--- config.mk ---
export PLATFORM = asap7
export DESIGN_NAME = hazard_ctrl
export DESIGN_NICKNAME = d
export VERILOG_FILES = /design/src/rtl/mips_pkg.sv /design/src/rtl/md_busy_timer.sv /design/src/rtl/hazard_ctrl.sv
export SDC_FILE = /design/constraint.sdc
export NUM_CORES = 1
export LEC_CHECK = 0
export BUFFER_PORTS_ARGS = -buffer_cell BUFx2_ASAP7_75t_R
export CAP_MARGIN = 15
export CORE_ASPECT_RATIO = 1.5
export CORE_MARGIN = 1
export CORE_UTILIZATION = 48
export CORNER = TC
export DETAILED_ROUTE_END_ITERATION = 8
export GPL_TIMING_DRIVEN = 0
export PLACE_DENSITY = 0.77
export SLEW_MARGIN = 20
export SYNTH_ARGS = -nofsm -noshare
export SYNTH_HDL_FRONTEND = slang
export SYNTH_SLANG_ARGS = --single-unit
export TNS_END_PERCENT = 30
--- constraint.sdc ---
# times in ps, capacitances in fF
create_clock -name clk -period 310 [get_ports clk]
set_input_delay 31 -clock clk [delete_from_list [all_inputs] [get_ports clk]]
set_output_delay 31 -clock clk [all_outputs]
set_load 5 [all_outputs]
--- src/rtl/mips_pkg.sv ---
// Shared definitions for the 5-stage MIPS core pipeline control.
// Holds the data-memory wait FSM encoding, the hard-wired zero register
// index and the default mult/div occupancy.
package mips_pkg;

  typedef enum logic {
    RUN      = 1'b0,
    MEM_WAIT = 1'b1
  } mem_state_t;

  // $zero is never written, so a load targeting it can never create a hazard.
  localparam logic [4:0] REG_ZERO = 5'd0;

  localparam int MD_LATENCY_DEFAULT = 32;

endpackage

--- src/rtl/md_busy_timer.sv ---
// Occupancy timer for the multi-cycle mult/div unit.
// Ports: clk/reset (sync, active-high); load starts a LATENCY-cycle busy
// window; busy is high while the count is non-zero; done marks its last cycle.
module md_busy_timer #(
  parameter int LATENCY = 32
) (
  input  logic clk,
  input  logic reset,
  input  logic load,
  output logic busy,
  output logic done
);

  localparam int W = $clog2(LATENCY + 1);

  logic [W-1:0] cnt;

  // The count keeps running through pipeline freezes: the functional unit
  // itself is not stalled by the memory wait.
  always_ff @(posedge clk) begin
    if (reset) begin
      cnt <= '0;
    end else if (load) begin
      cnt <= W'(LATENCY);
    end else if (cnt != '0) begin
      cnt <= cnt - W'(1);
    end
  end

  assign busy = (cnt != '0);
  // Count of 1 means the unit frees on the coming edge; a waiting mfhi/mflo
  // or second mult/div can issue in the following cycle.
  assign done = (cnt == W'(1));

endmodule

--- src/rtl/hazard_ctrl.sv ---
// Central pipeline sequencer: per-cycle advance/hold/flush of PC, IF/ID,
// ID/EX and EX/MEM for load-use, taken-branch, mult/div and memory-wait.
// Ports: clk/reset (sync, active-high); ID/EX/MEM hazard inputs; register
// write/flush controls; md_busy/md_done; stall_cycles counts pc_write=0 cycles.
module hazard_ctrl
  import mips_pkg::*;
#(
  parameter int MD_LATENCY = MD_LATENCY_DEFAULT,  // must be >= 2
  parameter int CNT_W      = 32
) (
  input  logic             clk,
  input  logic             reset,
  input  logic [4:0]       id_rs,
  input  logic [4:0]       id_rt,
  input  logic             id_uses_rs,
  input  logic             id_uses_rt,
  input  logic             id_md_start,
  input  logic             id_md_use,
  input  logic             ex_memread,
  input  logic [4:0]       ex_rt,
  input  logic             ex_branch_taken,
  input  logic             mem_req,
  input  logic             mem_ready,
  output logic             pc_write,
  output logic             if_id_write,
  output logic             if_id_flush,
  output logic             id_ex_write,
  output logic             id_ex_flush,
  output logic             ex_mem_write,
  output logic             md_busy,
  output logic             md_done,
  output logic [CNT_W-1:0] stall_cycles
);

  mem_state_t state, state_next;
  logic       freeze;
  logic       load_use;
  logic       md_hazard;
  logic       md_accept;
  logic       tmr_busy;
  logic       tmr_done;

  // Memory wait FSM: the access that misses freezes its first cycle already,
  // and the cycle mem_ready arrives is still frozen so MEM can capture data.
  always_ff @(posedge clk) begin
    if (reset) begin
      state <= RUN;
    end else begin
      state <= state_next;
    end
  end

  always_comb begin
    state_next = state;
    freeze     = 1'b0;
    case (state)
      RUN: begin
        if (mem_req && !mem_ready) begin
          freeze     = 1'b1;
          state_next = MEM_WAIT;
        end
      end
      MEM_WAIT: begin
        freeze = 1'b1;
        if (mem_ready) begin
          state_next = RUN;
        end
      end
      default: state_next = RUN;
    endcase
  end

  assign load_use = ex_memread && (ex_rt != REG_ZERO) &&
                    ((id_uses_rs && (id_rs == ex_rt)) ||
                     (id_uses_rt && (id_rt == ex_rt)));

  assign md_hazard = tmr_busy && (id_md_use || id_md_start);

  // A mult/div only starts when its instruction actually leaves ID this cycle.
  assign md_accept = id_md_start && !tmr_busy && !freeze &&
                     !ex_branch_taken && !load_use && !reset;

  md_busy_timer #(
    .LATENCY(MD_LATENCY)
  ) u_md_timer (
    .clk  (clk),
    .reset(reset),
    .load (md_accept),
    .busy (tmr_busy),
    .done (tmr_done)
  );

  // Priority: reset, freeze, taken branch, mult/div stall, load-use stall.
  // While frozen the branch is ignored; EX holds so it is seen again later.
  always_comb begin
    pc_write     = 1'b1;
    if_id_write  = 1'b1;
    if_id_flush  = 1'b0;
    id_ex_write  = 1'b1;
    id_ex_flush  = 1'b0;
    ex_mem_write = 1'b1;
    if (reset) begin
      pc_write    = 1'b0;
      if_id_write = 1'b0;
      if_id_flush = 1'b1;
      id_ex_flush = 1'b1;
    end else if (freeze) begin
      pc_write     = 1'b0;
      if_id_write  = 1'b0;
      id_ex_write  = 1'b0;
      ex_mem_write = 1'b0;
    end else if (ex_branch_taken) begin
      if_id_flush = 1'b1;
      id_ex_flush = 1'b1;
    end else if (md_hazard || load_use) begin
      pc_write    = 1'b0;
      if_id_write = 1'b0;
      id_ex_flush = 1'b1;
    end
  end

  assign md_busy = tmr_busy && !reset;
  assign md_done = tmr_done && !reset;

  always_ff @(posedge clk) begin
    if (reset) begin
      stall_cycles <= '0;
    end else if (!pc_write) begin
      stall_cycles <= stall_cycles + CNT_W'(1);
    end
  end

endmodule

* After elaboration in Yosys (flattened, before gate mapping)
Index checks and enable logic that the tools add are counted.
** Word-level totals
- Register bits after elaboration :: 39
- Input port bits :: 25
- Word-level logic and storage cells :: 55
** Operators by class
- Add/subtract/negate cells :: 2
- Equal/unequal tests :: 3
- Multiplexer cells :: 19
- Bitwise gates (word level) :: 1
- Reductions and logical operators :: 26
** Operators with widths (number)
- 32-bit by 1-bit adder with 32-bit output (second input constant) :: 1
- 1-bit two-way mux :: 15
- 1-bit logical AND :: 13
- 6-bit two-way mux :: 2
- 5-bit equality test :: 2
- 6-bit by 1-bit equality test with 1-bit output (second input constant) :: 1
- 1-bit logical NOT :: 6
- 6-bit nonzero test :: 1
- 6-bit by 1-bit subtractor with 6-bit output (second input constant) :: 1
- 5-bit nonzero test :: 1
- 1-bit case mux with 2 select lines :: 2
- 1-bit logical OR :: 3
- 2-bit nonzero test :: 1
- 2-bit OR reduction :: 1
- 1-bit NOT :: 1

* Longest topological paths before layout
Gate-level depths: netlist of the first run.
- Depth in word-level cells :: 10
- Depth in mapped cells :: 8

* By module
A second synthesis of the first run with hierarchy kept.
** Unflattened totals
- Cells, all modules :: 267
- Area total of the unflattened synthesis :: 32.965 um^2
** Modules (own cells, without submodules)
- hazard_ctrl :: instances 1, cells each 240, area each 29.145 um^2, sequential area each 9.623 um^2
- md_busy_timer :: instances 1, cells each 27, area each 3.820 um^2, sequential area each 1.750 um^2

* Least setup slack after synthesis of the first run
OpenSTA, ideal clock, no wires.
- Kind :: register to register
- Start point :: reg stall_cycles[3]
- End point :: reg stall_cycles[24]
- Arrival time :: 322.7 ps
- Data required time :: 290.2 ps
- Slack :: -32.5 ps
- Stages on the path, launching flop included :: 8
- Clock period less this slack :: 342.5 ps
- Cell sequence :: DFFHQNx1 -> OR4x2 -> OR5x1 -> BUFx6f -> OR4x2 -> OR3x1 -> OR2x2 -> OAI22x1
** On the way
- Longest elaborated chain between the ends :: 1
** Ends and longest elaborated chain
- from (decl) :: RTL line hazard_ctrl.sv:32 : output logic [CNT_W-1:0] stall_cycles
- from (signal assigned) :: RTL line hazard_ctrl.sv:129 : stall_cycles <= stall_cycles + CNT_W'(1);
- 32-bit by 1-bit adder with 32-bit output :: RTL line hazard_ctrl.sv:129
Every way passes these cells.
A chain may end at the register's enable or synchronous reset.

* Worst setup path after layout of the first run
- Start point :: reg u_md_timer.cnt[2]
- End point :: out pc_write
** On the way
- Longest elaborated chain between the ends :: 7
** Ends and longest elaborated chain
- from (decl) :: RTL line md_busy_timer.sv:16 : logic [W-1:0] cnt;
- from (signal assigned) :: RTL line md_busy_timer.sv:24 : cnt <= W'(LATENCY);
- from (signal assigned) :: RTL line md_busy_timer.sv:26 : cnt <= cnt - W'(1);
- 6-bit nonzero test :: RTL line md_busy_timer.sv:30 : assign busy = (cnt != '0);
- 1-bit logical AND :: RTL line hazard_ctrl.sv:77 : assign md_hazard = tmr_busy && (id_md_use || id_md_start);
- 1-bit logical OR :: RTL line hazard_ctrl.sv:115 : end else if (md_hazard || load_use) begin
- 1-bit two-way mux :: RTL line hazard_ctrl.sv:115
- 1-bit two-way mux :: RTL line hazard_ctrl.sv:112 : end else if (ex_branch_taken) begin
- 1-bit two-way mux :: RTL line hazard_ctrl.sv:107 : end else if (freeze) begin
- 1-bit two-way mux :: RTL line hazard_ctrl.sv:102 : if (reset) begin
- to (decl) :: RTL line hazard_ctrl.sv:24 : output logic pc_write,
Every way passes these cells.

==> flow_metrics.py, run 1 <==
metrics = {
    "outcome": {
        "run_status": "complete, but fails checks",
        "violations_in_the_final_reports": "negative setup slack",
    },
    "final_layout": {
        "fill_cells": 342,
        "finish.cell_count_without_fillers": 433,
        "finalNetCount": 385,
        "most-common-layout-cells": "BUFx2_ASAP7_75t_R (76), INVx1_ASAP7_75t_R (42), DFFHQNx1_ASAP7_75t_R (39)",
        "postLayoutCoreUtil": 0.673,
        "layout_commonest_cell": "BUFx2_ASAP7_75t_R",
        "num_antenna_cells": 0,
        "layout-drive-gt1-share": 0.457,
        "areaGrowthSynthToFinish_pct": 34.9,
        "final_area_um2": 43.1,
    },
    "logic_synthesis": {
        "syn_avg_cell_area_um2": 0.122,
        "ys_seq_area_frac": 0.356,
        "unique_masters_post_synth": 26,
        "synth_area_leaders": "DFFHQNx1_ASAP7_75t_R (36%), INVx1_ASAP7_75t_R (5.9%), AO21x1_ASAP7_75t_R (5.7%), XNOR2x2_ASAP7_75t_R (5.5%), AND3x1_ASAP7_75t_R (4.1%)",
        "synth.largest_area_cell": "DFFHQNx1_ASAP7_75t_R",
        "mappedNetlistArea_um2": 32.0,
        "synthesis_stage_register_bit_count": 39,
        "net_count_of_the_mapped_netlist": 287,
        "synth-warning-count": 1,
        "portion_of_synthesized_cell_area_occupied_by_the_leading_cell_type": 0.356,
        "post_synth_inst_count": 262,
    },
    "clock_network": {
        "htreeDepth": 2,
        "clk_root_buffer_cell": "BUFx2_ASAP7_75t_R",
        "clkLatencyLatePin_ps": 56,
        "cts_made_buffers": 5,
        "tritoncts_clock_tree": "built",
        "clkSinkCount": 39,
        "clk_transition_reported_paths_ps": 40,
        "cts_buffer_depth": 2,
    },
    "critical_path": {
        "worstSetupPathType": "reg2out",
        "timing.critical_path.required_ps": 279,
        "critical_path_arrival_ps": 303,
        "critical_path.startpoint_type": "flip-flop",
        "crit_path_end_kind": "output pin",
        "critical_path.max_fanout": 4,
    },
    "placement": {
        "placed_area_um2": 38.8,
        "dp.final_hpwl_um": 540,
        "port_buffers": 64,
        "placedCellCount": 398,
        "place.gp.congestion": 0.566,
    },
    "floorplan": {
        "total_die_area_um2": 104,
        "io-pin-count": 65,
        "die_ht_um": 12.0,
        "die-width_um": 8.66,
        "fp.coreArea_um2": 64.0,
        "floorplan.initialDensity": 0.499,
        "rows": 36,
    },
    "timing": {
        "final_critical_path_setup_slack_ps": -23.5,
        "timing.max_slew.rel_slack": 0.817,
        "timing.final.setup_violations": 9,
        "grt_setup_unrepaired": "true",
        "maxClockFrequency_ghz": 3.00,
        "finalClockSkew_ps": 5.90,
        "timing.final.hold_violations": 0,
        "post-route-min-period_ps": 334,
        "finalMaxSlewViolations": 0,
        "setup_tns_ps": -79.5,
        "worst-slew-pin-transition_ps": 58.7,
        "final.period_utilization": 1.08,
    },
    "route": {
        "post_drt_wl_per_cell_um": 1.68,
        "total_wire_length_after_detailed_routing_um": 728,
        "route.layer.m2.wl_um": 246,
        "num_vias": 2655,
        "detail_route.iter0.violations": 42,
        "ant_nets": 0,
        "post_drt_via_cell_ratio": 6.13,
        "drc": 0,
        "dr_wl_m3_um": 395,
        "drt_first_pass_iters": 3,
        "m4WireLength_um": 63,
    },
    "power": {
        "power_density_nw_per_um2": 11700,
        "max-vdd-ir-drop_mv": 3.34,
        "fin_total_pwr_w": 0.000504,
        "p_leak_nw": 43.2,
    },
    "global_routing": {
        "grt-ovfl-total": 0,
        "groute.usage.overall": 0.0846,
        "first_pass_grt_wire_length_mm": 1.15,
        "via_count_of_the_first_global_routing_pass": 2674,
        "pin_count_of_the_biggest_net_entering_global_routing": 13,
    },
    "job": {
        "drv.max_cap_violation_count": 0,
    },
    "hold_path": {
        "hold_path_class": "in2reg",
    },
}
-- final timing paths --
| path | to | depth (start not counted) | from | slack [ps] |
|---|---|---|---|---|
| setup reg to reg | stall_cycles[30]$_SDFFE_PP0N_ | 7 | stall_cycles[2]$_SDFFE_PP0N_ | -10 |
| hold / removal | state$_SDFF_PP0_ | 3 | mem_req | 0.6 |
| hold reg to reg | stall_cycles[24]$_SDFFE_PP0N_ | 1 | stall_cycles[24]$_SDFFE_PP0N_ | 55 |
| setup / recovery | pc_write | 8 | u_md_timer.cnt[2]$_SDFFE_PP0P_ | -24 |
-- critical path, stage by stage, from the launching register on --
cell	delay (ps)
DFFHQNx1_ASAP7_75t_R	64
AND4x2_ASAP7_75t_R	43
AO32x1_ASAP7_75t_R	33
OAI21x1_ASAP7_75t_R	11
AO21x2_ASAP7_75t_R	29
INVx2_ASAP7_75t_R	12
BUFx6f_ASAP7_75t_R	19
BUFx6f_ASAP7_75t_R	16
BUFx6f_ASAP7_75t_R	17
-- per-stage QoR --
stage               setup WS, ps  hold WS [ps]
detailed placement         -53.1          47.6
floorplan                  -22.4          26.7
finish                     -23.5         0.647
global placement           -51.1          46.5
global route               -30.0          2.75
CTS                        -23.4          1.03
-- cell families after synthesis --
kind of cell,Yosys count,synth area share
XOR/XNOR,11,0.0552
AND/OR/NAND/NOR,87,0.258
AO/OA/AOI/OAI,69,0.240
buffers and inverters,56,0.0908
flip-flops,39,0.356
-- timing repair --
action,4_1_cts,5_1_grt
hold buffers,2,0
resized for setup,13,9
endpoints found under the setup margin,35,19
setup buffers,20,5
endpoints found under the hold margin,1,0
pin swaps,13,7
-- power breakdown --
part | total [W] | internal [W] | leakage, nW | switching [W]
logic | 0.000214 | 0.000105 | 33.3 | 0.000108
registers | 0.000178 | 0.000170 | 8.58 | 0.00000814
clock network | 0.000113 | 0.0000600 | 1.33 | 0.0000528
-- metal layers --
metal | GRT usage | share of wire | vias to the layer above
M5 | 0.0276 | 0.032 | 0
M3 | 0.201 | 0.54 | 117
M6 | 0 | 0 | 0
M7 | 0 | 0 | -
M2 | 0.141 | 0.34 | 1413
M4 | 0.0367 | 0.087 | 24
M1 | - | - | 1101
-- registers in the layout (all words and copies together), names as in the netlist --
signal and flops:
stall_cycles 32, state 1, u_md_timer.cnt 6
-- cell usage after synthesis --
cell                   n
AND2x2_ASAP7_75t_R     5
AND3x1_ASAP7_75t_R    15
AND4x1_ASAP7_75t_R     8
AO21x1_ASAP7_75t_R    21
AO221x1_ASAP7_75t_R    1
AO32x1_ASAP7_75t_R     2
AOI211x1_ASAP7_75t_R   3
AOI21x1_ASAP7_75t_R   11
BUFx2_ASAP7_75t_R     12
BUFx6f_ASAP7_75t_R     1
DFFHQNx1_ASAP7_75t_R  39
INVx1_ASAP7_75t_R     43
NAND2x1_ASAP7_75t_R    6
NOR2x1_ASAP7_75t_R    14
NOR3x1_ASAP7_75t_R     1
OA211x2_ASAP7_75t_R    9
OA21x2_ASAP7_75t_R     8
OAI21x1_ASAP7_75t_R    9
OAI22x1_ASAP7_75t_R    5
OR2x2_ASAP7_75t_R      8
OR2x4_ASAP7_75t_R      1
OR3x1_ASAP7_75t_R     12
OR4x1_ASAP7_75t_R      5
OR4x2_ASAP7_75t_R      6
OR5x1_ASAP7_75t_R      6
XNOR2x2_ASAP7_75t_R   11
-- layout make-up --
class	instances	area (um2)	share of cell area
plain buffers	13	1.62	0.0375
clock buffers	8	1.04	0.0240
inverters	43	1.90	0.0440
multi-input cells	167	17.8	0.414
flip-flops and latches	39	11.4	0.264
well taps	72	2.10	0.0487
repair buffers	91	7.26	0.168
Power figures use the tool's default switching activity.
==> inputs of run 2 (changes only) <==
- CTS_BUF_LIST: default -> BUFx8_ASAP7_75t_R
==> run 2 against run 1 <==
  * First-iteration DRC count decreased by 21%
  * Worst hold slack improved by 9.8 ps
  * Final area decreased by 1.1%
  * Sequential share of layout area increased by 0.32 points
  * Utilization decreased by 0.73 points
  * Global-route usage about the same
  * The flow still finishes with violations (negative setup slack)
  * Total power increased by 2.4%
  * Non-clock buffer count decreased by 3
  * Final cell count decreased by 0.69%
  * Critical endpoint unchanged
  * Clock power increased by 17%
==> flow_metrics.py, run 2 (synthesis results as in run 1) <==
metrics = {
    "outcome": {
        "run_status": "complete, but fails checks",
        "violations_in_the_final_reports": "negative setup slack",
    },
    "final_layout": {
        "top_regs": "stall_cycles (32), u_md_timer.cnt (6), state (1)",
        "layout_commonest_cell": "BUFx2_ASAP7_75t_R",
        "finalNetCount": 382,
        "most-common-layout-cells": "BUFx2_ASAP7_75t_R (71), INVx1_ASAP7_75t_R (42), DFFHQNx1_ASAP7_75t_R (38)",
        "largest_register_ffs": 32,
        "layout-drive-gt1-share": 0.453,
        "postLayoutCoreUtil": 0.666,
        "areaGrowthSynthToFinish_pct": 33.4,
        "num_antenna_cells": 0,
        "largest-register": "stall_cycles",
    },
    "timing": {
        "timing.max_slew.rel_slack": 0.822,
        "finalClockSkew_ps": 2.73,
        "maxClockFrequency_ghz": 3.12,
        "timing.final.hold_violations": 0,
        "grt_setup_unrepaired": "true",
        "finalMaxSlewViolations": 0,
        "setup_tns_ps": -29.5,
        "timing.final.setup_violations": 5,
        "final_critical_path_setup_slack_ps": -10.1,
        "worst-slew-pin-transition_ps": 57.1,
        "post-route-min-period_ps": 320,
        "final.period_utilization": 1.03,
    },
    "critical_path": {
        "worstReg2RegStart": "stall_cycles[2]$_SDFFE_PP0N_",
        "timing.critical_path.max_delay_family": "compound AO/OA/AOI/OAI gates",
        "cells_on_worst_reg2reg_path": 7,
        "critical_path_arrival_ps": 289,
        "crit_end": "pc_write",
        "timing.critical_path.required_ps": 279,
        "worst-path-buf-inv": 4,
        "critical_path.max_fanout": 4,
        "crit_path_end_kind": "output pin",
        "endpoint_of_the_lowest_slack_register_to_register_path": "stall_cycles[30]$_SDFFE_PP0N_",
        "cpPeakStageDelay_ps": 57,
        "worstSetupPathDepth": 8,
        "critical_path.startpoint_type": "flip-flop",
        "slowest_stage": "DFFHQNx1_ASAP7_75t_R",
        "worstSetupPathType": "reg2out",
        "path_cells": "AND4x2 > AO32x1 > OAI21x1 > AO21x2 > INVx2 > BUFx6f > BUFx6f > BUFx6f",
        "library_cell_appearing_most_often_on_the_critical_path": "BUFx6f_ASAP7_75t_R",
        "timing.critical_path.from": "u_md_timer.cnt[2]$_SDFFE_PP0P_",
        "worst_setup_slack_for_register_to_register_paths_ps": -7,
    },
    "route": {
        "drt_first_pass_iters": 2,
        "total_wire_length_after_detailed_routing_um": 721,
        "post_drt_via_cell_ratio": 6.13,
        "post_drt_wl_per_cell_um": 1.68,
        "num_vias": 2638,
        "detail_route.iter0.violations": 33,
        "drc": 0,
        "ant_nets": 0,
    },
    "job": {
        "drv.max_cap_violation_count": 0,
    },
    "power": {
        "max-vdd-ir-drop_mv": 3.85,
        "p_leak_nw": 42.2,
        "power_density_nw_per_um2": 12100,
    },
    "hold_path": {
        "hold_path_class": "in2reg",
    },
    "placement": {
        "port_buffers": 64,
        "dp.final_hpwl_um": 540,
        "place.gp.congestion": 0.566,
    },
    "clock_network": {
        "cts_made_buffers": 5,
        "clkLatencyLatePin_ps": 48,
        "tritoncts_clock_tree": "built",
        "clkSinkCount": 39,
        "clk_transition_reported_paths_ps": 17,
        "htreeDepth": 2,
        "cts_buffer_depth": 2,
        "clk_root_buffer_cell": "BUFx8_ASAP7_75t_R",
    },
    "global_routing": {
        "grt_use_m3": 0.200,
        "groute.usage.overall": 0.0846,
        "grt-ovfl-total": 0,
        "globalRoute.busiestLayer": "M3",
        "pin_count_of_the_biggest_net_entering_global_routing": 13,
        "via_count_of_the_first_global_routing_pass": 2659,
        "first_pass_grt_wire_length_mm": 1.15,
        "use_m4": 0.0367,
        "globalRoutem2Util": 0.142,
    },
    "floorplan": {
        "io-pin-count": 65,
        "floorplan.initialDensity": 0.499,
        "fp.coreArea_um2": 64.0,
        "total_die_area_um2": 104,
        "rows": 36,
        "die_ht_um": 12.0,
        "die-width_um": 8.66,
    },
}
## run 2: cell count changes in the layout (fill, tap and decap cells not counted), moves of 2 or more
cell                 change
BUFx12f_ASAP7_75t_R      -2
BUFx2_ASAP7_75t_R        -5
BUFx6f_ASAP7_75t_R       -2
BUFx8_ASAP7_75t_R        +7
## run 2: tightest hold or removal path: cells and delay by family
family / cells / cell delay, ps
buffers and inverters: 2 / 32
AOI/OAI and AO/OA: 1 / 9
## run 2: metrics by stage
stage	setup WS, ps	power (W)	instance area (um2)	hold slack [ps]	std cells
floorplan	-22.4	0.000326	32.1	26.7	262
global placement	-51.1	0.000355	38.8	46.5	398
detailed placement	-53.1	0.000358	38.8	47.6	398
CTS	-10.2	0.000509	42.1	11.1	424
global route	-15.4	0.000528	42.6	12.1	430
finish	-10.1	0.000517	42.6	10.5	430
## run 2: layout make-up
cell class	instances	area, um2
Fill cell	354	21.4
Multi-Input combinational cell	167	17.8
Sequential cell	39	11.4
Timing Repair Buffer	88	6.88
Tap cell	72	2.10
Inverter	43	1.90
Buffer	13	1.30
Clock buffer	7	1.22
Clock inverter	1	0.0875
## run 2: worst min path at each step
stage                     cells past startpoint  slack (ps)      start          endpoint
after floorplan                               1          27  mem_ready  state$_SDFF_PP0_
after global placement                        2          47  mem_ready  state$_SDFF_PP0_
after detailed placement                      2          48  mem_ready  state$_SDFF_PP0_
after CTS                                     3          11  mem_ready  state$_SDFF_PP0_
after global routing                          3          12  mem_ready  state$_SDFF_PP0_
final                                         3          10  mem_ready  state$_SDFF_PP0_
## run 2: metal layers
metal,wire length (um),vias up
M1,-,1095
M2,240,1397
M3,395,123
M4,63,23
M5,22,0
M6,0,0
M7,0,-
## run 2: timing repair
action,in CTS,in global routing
hold buffers,1,0
pin swaps,10,4
setup buffers,17,6
gates resized for setup,12,1
endpoints found under the setup margin,32,9
endpoints found under the hold margin,1,0
## run 2: power breakdown
group | switching (W) | internal [W] | total (W)
clock | 0.0000535 | 0.0000780 | 0.000132
sequential | 0.00000819 | 0.000172 | 0.000180
combinational | 0.000107 | 0.0000982 | 0.000205
==> inputs of run 3 (changes only) <==
- CELL_PAD_IN_SITES_DETAIL_PLACEMENT: default -> 1
- CELL_PAD_IN_SITES_GLOBAL_PLACEMENT: default -> 2
- CORE_UTILIZATION: 48 -> 31
- PLACE_DENSITY: 0.77 -> 0.8
==> run 3 against run 2 <==
  * The flow still finishes with violations (negative setup slack)
  * Via count is 1.1% higher
  * Sequential share of layout area decreased by 0.50 points
  * Combinational power barely moved
  * Flip-flop and latch count unchanged
  * Critical endpoint is now stall_cycles[30]$_SDFFE_PP0N_
==> flow_metrics.py, run 3 (synthesis results as in run 1) <==
metrics = {
    "outcome": {
        "run_status": "complete, but fails checks",
        "violations_in_the_final_reports": "negative setup slack",
    },
    "floorplan": {
        "rows": 45,
        "io-pin-count": 65,
        "fp.coreArea_um2": 100,
        "die-width_um": 10.3,
        "total_die_area_um2": 149,
        "die_ht_um": 14.4,
        "floorplan.initialDensity": 0.318,
    },
    "clock_network": {
        "htreeDepth": 2,
        "tritoncts_clock_tree": "built",
        "cts_buffer_depth": 2,
        "cts_made_buffers": 5,
        "clk_transition_reported_paths_ps": 15,
        "clkLatencyLatePin_ps": 48,
        "clkSinkCount": 39,
        "clk_root_buffer_cell": "BUFx8_ASAP7_75t_R",
    },
    "global_routing": {
        "pin_count_of_the_biggest_net_entering_global_routing": 12,
        "first_pass_grt_wire_length_mm": 1.27,
        "grt-ovfl-total": 0,
        "groute.usage.overall": 0.0668,
        "via_count_of_the_first_global_routing_pass": 2710,
    },
    "timing": {
        "finalClockSkew_ps": 2.24,
        "post-route-min-period_ps": 316,
        "timing.final.hold_violations": 0,
        "grt_setup_unrepaired": "true",
        "final.period_utilization": 1.02,
        "timing.max_slew.rel_slack": 0.823,
        "final_critical_path_setup_slack_ps": -5.80,
        "worst-slew-pin-transition_ps": 56.7,
        "timing.final.setup_violations": 4,
        "maxClockFrequency_ghz": 3.17,
        "finalMaxSlewViolations": 0,
    },
    "placement": {
        "preCtsSetupSlack_ps": -59.6,
        "dp.final_hpwl_um": 623,
        "port_buffers": 64,
        "place.gp.congestion": 0.572,
    },
    "route": {
        "route.top_layer_used": "M5",
        "detail_route.iter0.violations": 19,
        "dr_wl_m3_um": 439,
        "drt_first_pass_iters": 3,
        "post_drt_via_cell_ratio": 5.90,
        "drc": 0,
        "num_vias": 2668,
        "ant_nets": 0,
        "total_wire_length_after_detailed_routing_um": 805,
        "route.layer.m2.wl_um": 282,
        "post_drt_wl_per_cell_um": 1.78,
        "m4WireLength_um": 56,
    },
    "critical_path": {
        "critical_path.startpoint_type": "flip-flop",
        "slowest_stage": "OR5x1_ASAP7_75t_R",
        "endpoint_of_the_lowest_slack_register_to_register_path": "stall_cycles[30]$_SDFFE_PP0N_",
        "cells_on_worst_reg2reg_path": 7,
        "worst_setup_slack_for_register_to_register_paths_ps": -6,
        "worstReg2RegStart": "stall_cycles[1]$_SDFFE_PP0N_",
        "timing.critical_path.required_ps": 348,
        "crit_path_end_kind": "flip-flop",
        "worstSetupPathType": "reg2reg",
        "path_cells": "OR4x2 > OR5x1 > BUFx6f > OR3x1 > OR5x1 > OAI21x1 > OA211x2",
        "library_cell_appearing_most_often_on_the_critical_path": "OR5x1_ASAP7_75t_R",
        "timing.critical_path.max_delay_family": "simple AND/OR/NAND/NOR gates",
        "critical_path_arrival_ps": 353,
        "worst-path-buf-inv": 1,
        "critical_path.max_fanout": 8,
        "cpPeakStageDelay_ps": 56,
    },
    "hold_path": {
        "worst_hold_path.endpoint": "state$_SDFF_PP0_",
        "timing.hold.worst_path_depth": 3,
        "hold_path_class": "in2reg",
        "hold_start": "mem_ready",
    },
    "final_layout": {
        "largest-register": "stall_cycles",
        "largest_register_ffs": 32,
        "layout-drive-gt1-share": 0.461,
        "areaGrowthSynthToFinish_pct": 36.0,
        "finalNetCount": 387,
        "top_regs": "stall_cycles (32), u_md_timer.cnt (6), state (1)",
        "most-common-layout-cells": "BUFx2_ASAP7_75t_R (71), INVx1_ASAP7_75t_R (42), DFFHQNx1_ASAP7_75t_R (38)",
        "num_antenna_cells": 0,
        "layout_commonest_cell": "BUFx2_ASAP7_75t_R",
    },
    "power": {
        "power_density_nw_per_um2": 11600,
        "p_leak_nw": 43.0,
        "fin_total_pwr_w": 0.000502,
        "max-vdd-ir-drop_mv": 3.00,
    },
    "job": {
        "drv.max_cap_violation_count": 0,
    },
}
run 3: cell types whose count changed in the layout (fill, tap and decap cells not counted), sizes merged:
cell,previous run,this run
BUF,108,112
run 3: report_power, final:
| part | total, W | leakage (nW) | internal [W] | switching [W] |
|---|---|---|---|---|
| Sequential | 0.000180 | 8.63 | 0.000172 | 0.00000803 |
| Clock | 0.000117 | 1.48 | 0.0000665 | 0.0000508 |
| Combinational | 0.000205 | 32.8 | 0.0000994 | 0.000105 |
run 3: per-stage QoR:
| stage | setup TNS, ps | util | area (um2) | hold slack [ps] | cells |
|---|---|---|---|---|---|
| detailed placement | -941 | 0.392 | 39.4 | 47.1 | 416 |
| CTS | -27.5 | 0.422 | 42.4 | 10.4 | 442 |
| floorplan | -140 | - | 32.1 | 26.7 | 262 |
| global route | -59.5 | 0.433 | 43.5 | 10.5 | 452 |
| global placement | -910 | 0.392 | 39.4 | 46.6 | 416 |
| finish | -7.64 | 0.433 | 43.5 | 10.6 | 452 |
run 3: worst register-to-register path, stage by stage, from the launching register on:
cell and delay [ps]:
DFFHQNx1_ASAP7_75t_R 54, OR4x2_ASAP7_75t_R 50, OR5x1_ASAP7_75t_R 43, BUFx6f_ASAP7_75t_R 23, OR3x1_ASAP7_75t_R 39, OR5x1_ASAP7_75t_R 56
OAI21x1_ASAP7_75t_R 14, OA211x2_ASAP7_75t_R 27
run 3: timing repair:
action / CTS / global route
hold buffers: 1 / 0
cloned: 0 / 0
setup buffers: 18 / 10
endpoints found under the setup margin: 32 / 14
endpoints found under the hold margin: 1 / 0
resized for setup: 9 / 6
pin swaps: 7 / 8
run 3: how the worst max path moves through the flow:
stage	cells after the start	slack, ps	end	start
finish	7	-6	stall_cycles[30]$_SDFFE_PP0N_	stall_cycles[1]$_SDFFE_PP0N_
global route	8	-11	pc_write	u_md_timer.cnt[0]$_SDFFE_PP0P_
CTS	6	-12	stall_cycles[30]$_SDFFE_PP0N_	stall_cycles[17]$_SDFFE_PP0N_
detailed placement	8	-60	stall_cycles[17]$_SDFFE_PP0N_	u_md_timer.cnt[0]$_SDFFE_PP0P_
global placement	8	-58	stall_cycles[17]$_SDFFE_PP0N_	u_md_timer.cnt[0]$_SDFFE_PP0P_
floorplan	7	-22	stall_cycles[24]$_SDFFE_PP0N_	stall_cycles[2]$_SDFFE_PP0N_
run 3: final cells by class:
class	instances	area (um2)
Fill cell	698	56.9
Clock buffer	6	1.05
Sequential cell	39	11.4
Inverter	43	1.90
Timing Repair Buffer	93	7.32
Clock inverter	1	0.0583
Multi-Input combinational cell	167	17.8
Tap cell	90	2.62
Buffer	13	1.30
run 3: per-layer routing:
layer / vias to the layer above / GRT usage
M7: - / 0
M4: 24 / 0.0253
M3: 112 / 0.151
M2: 1428 / 0.123
M6: 0 / 0
M5: 0 / 0.0232
M1: 1104 / -
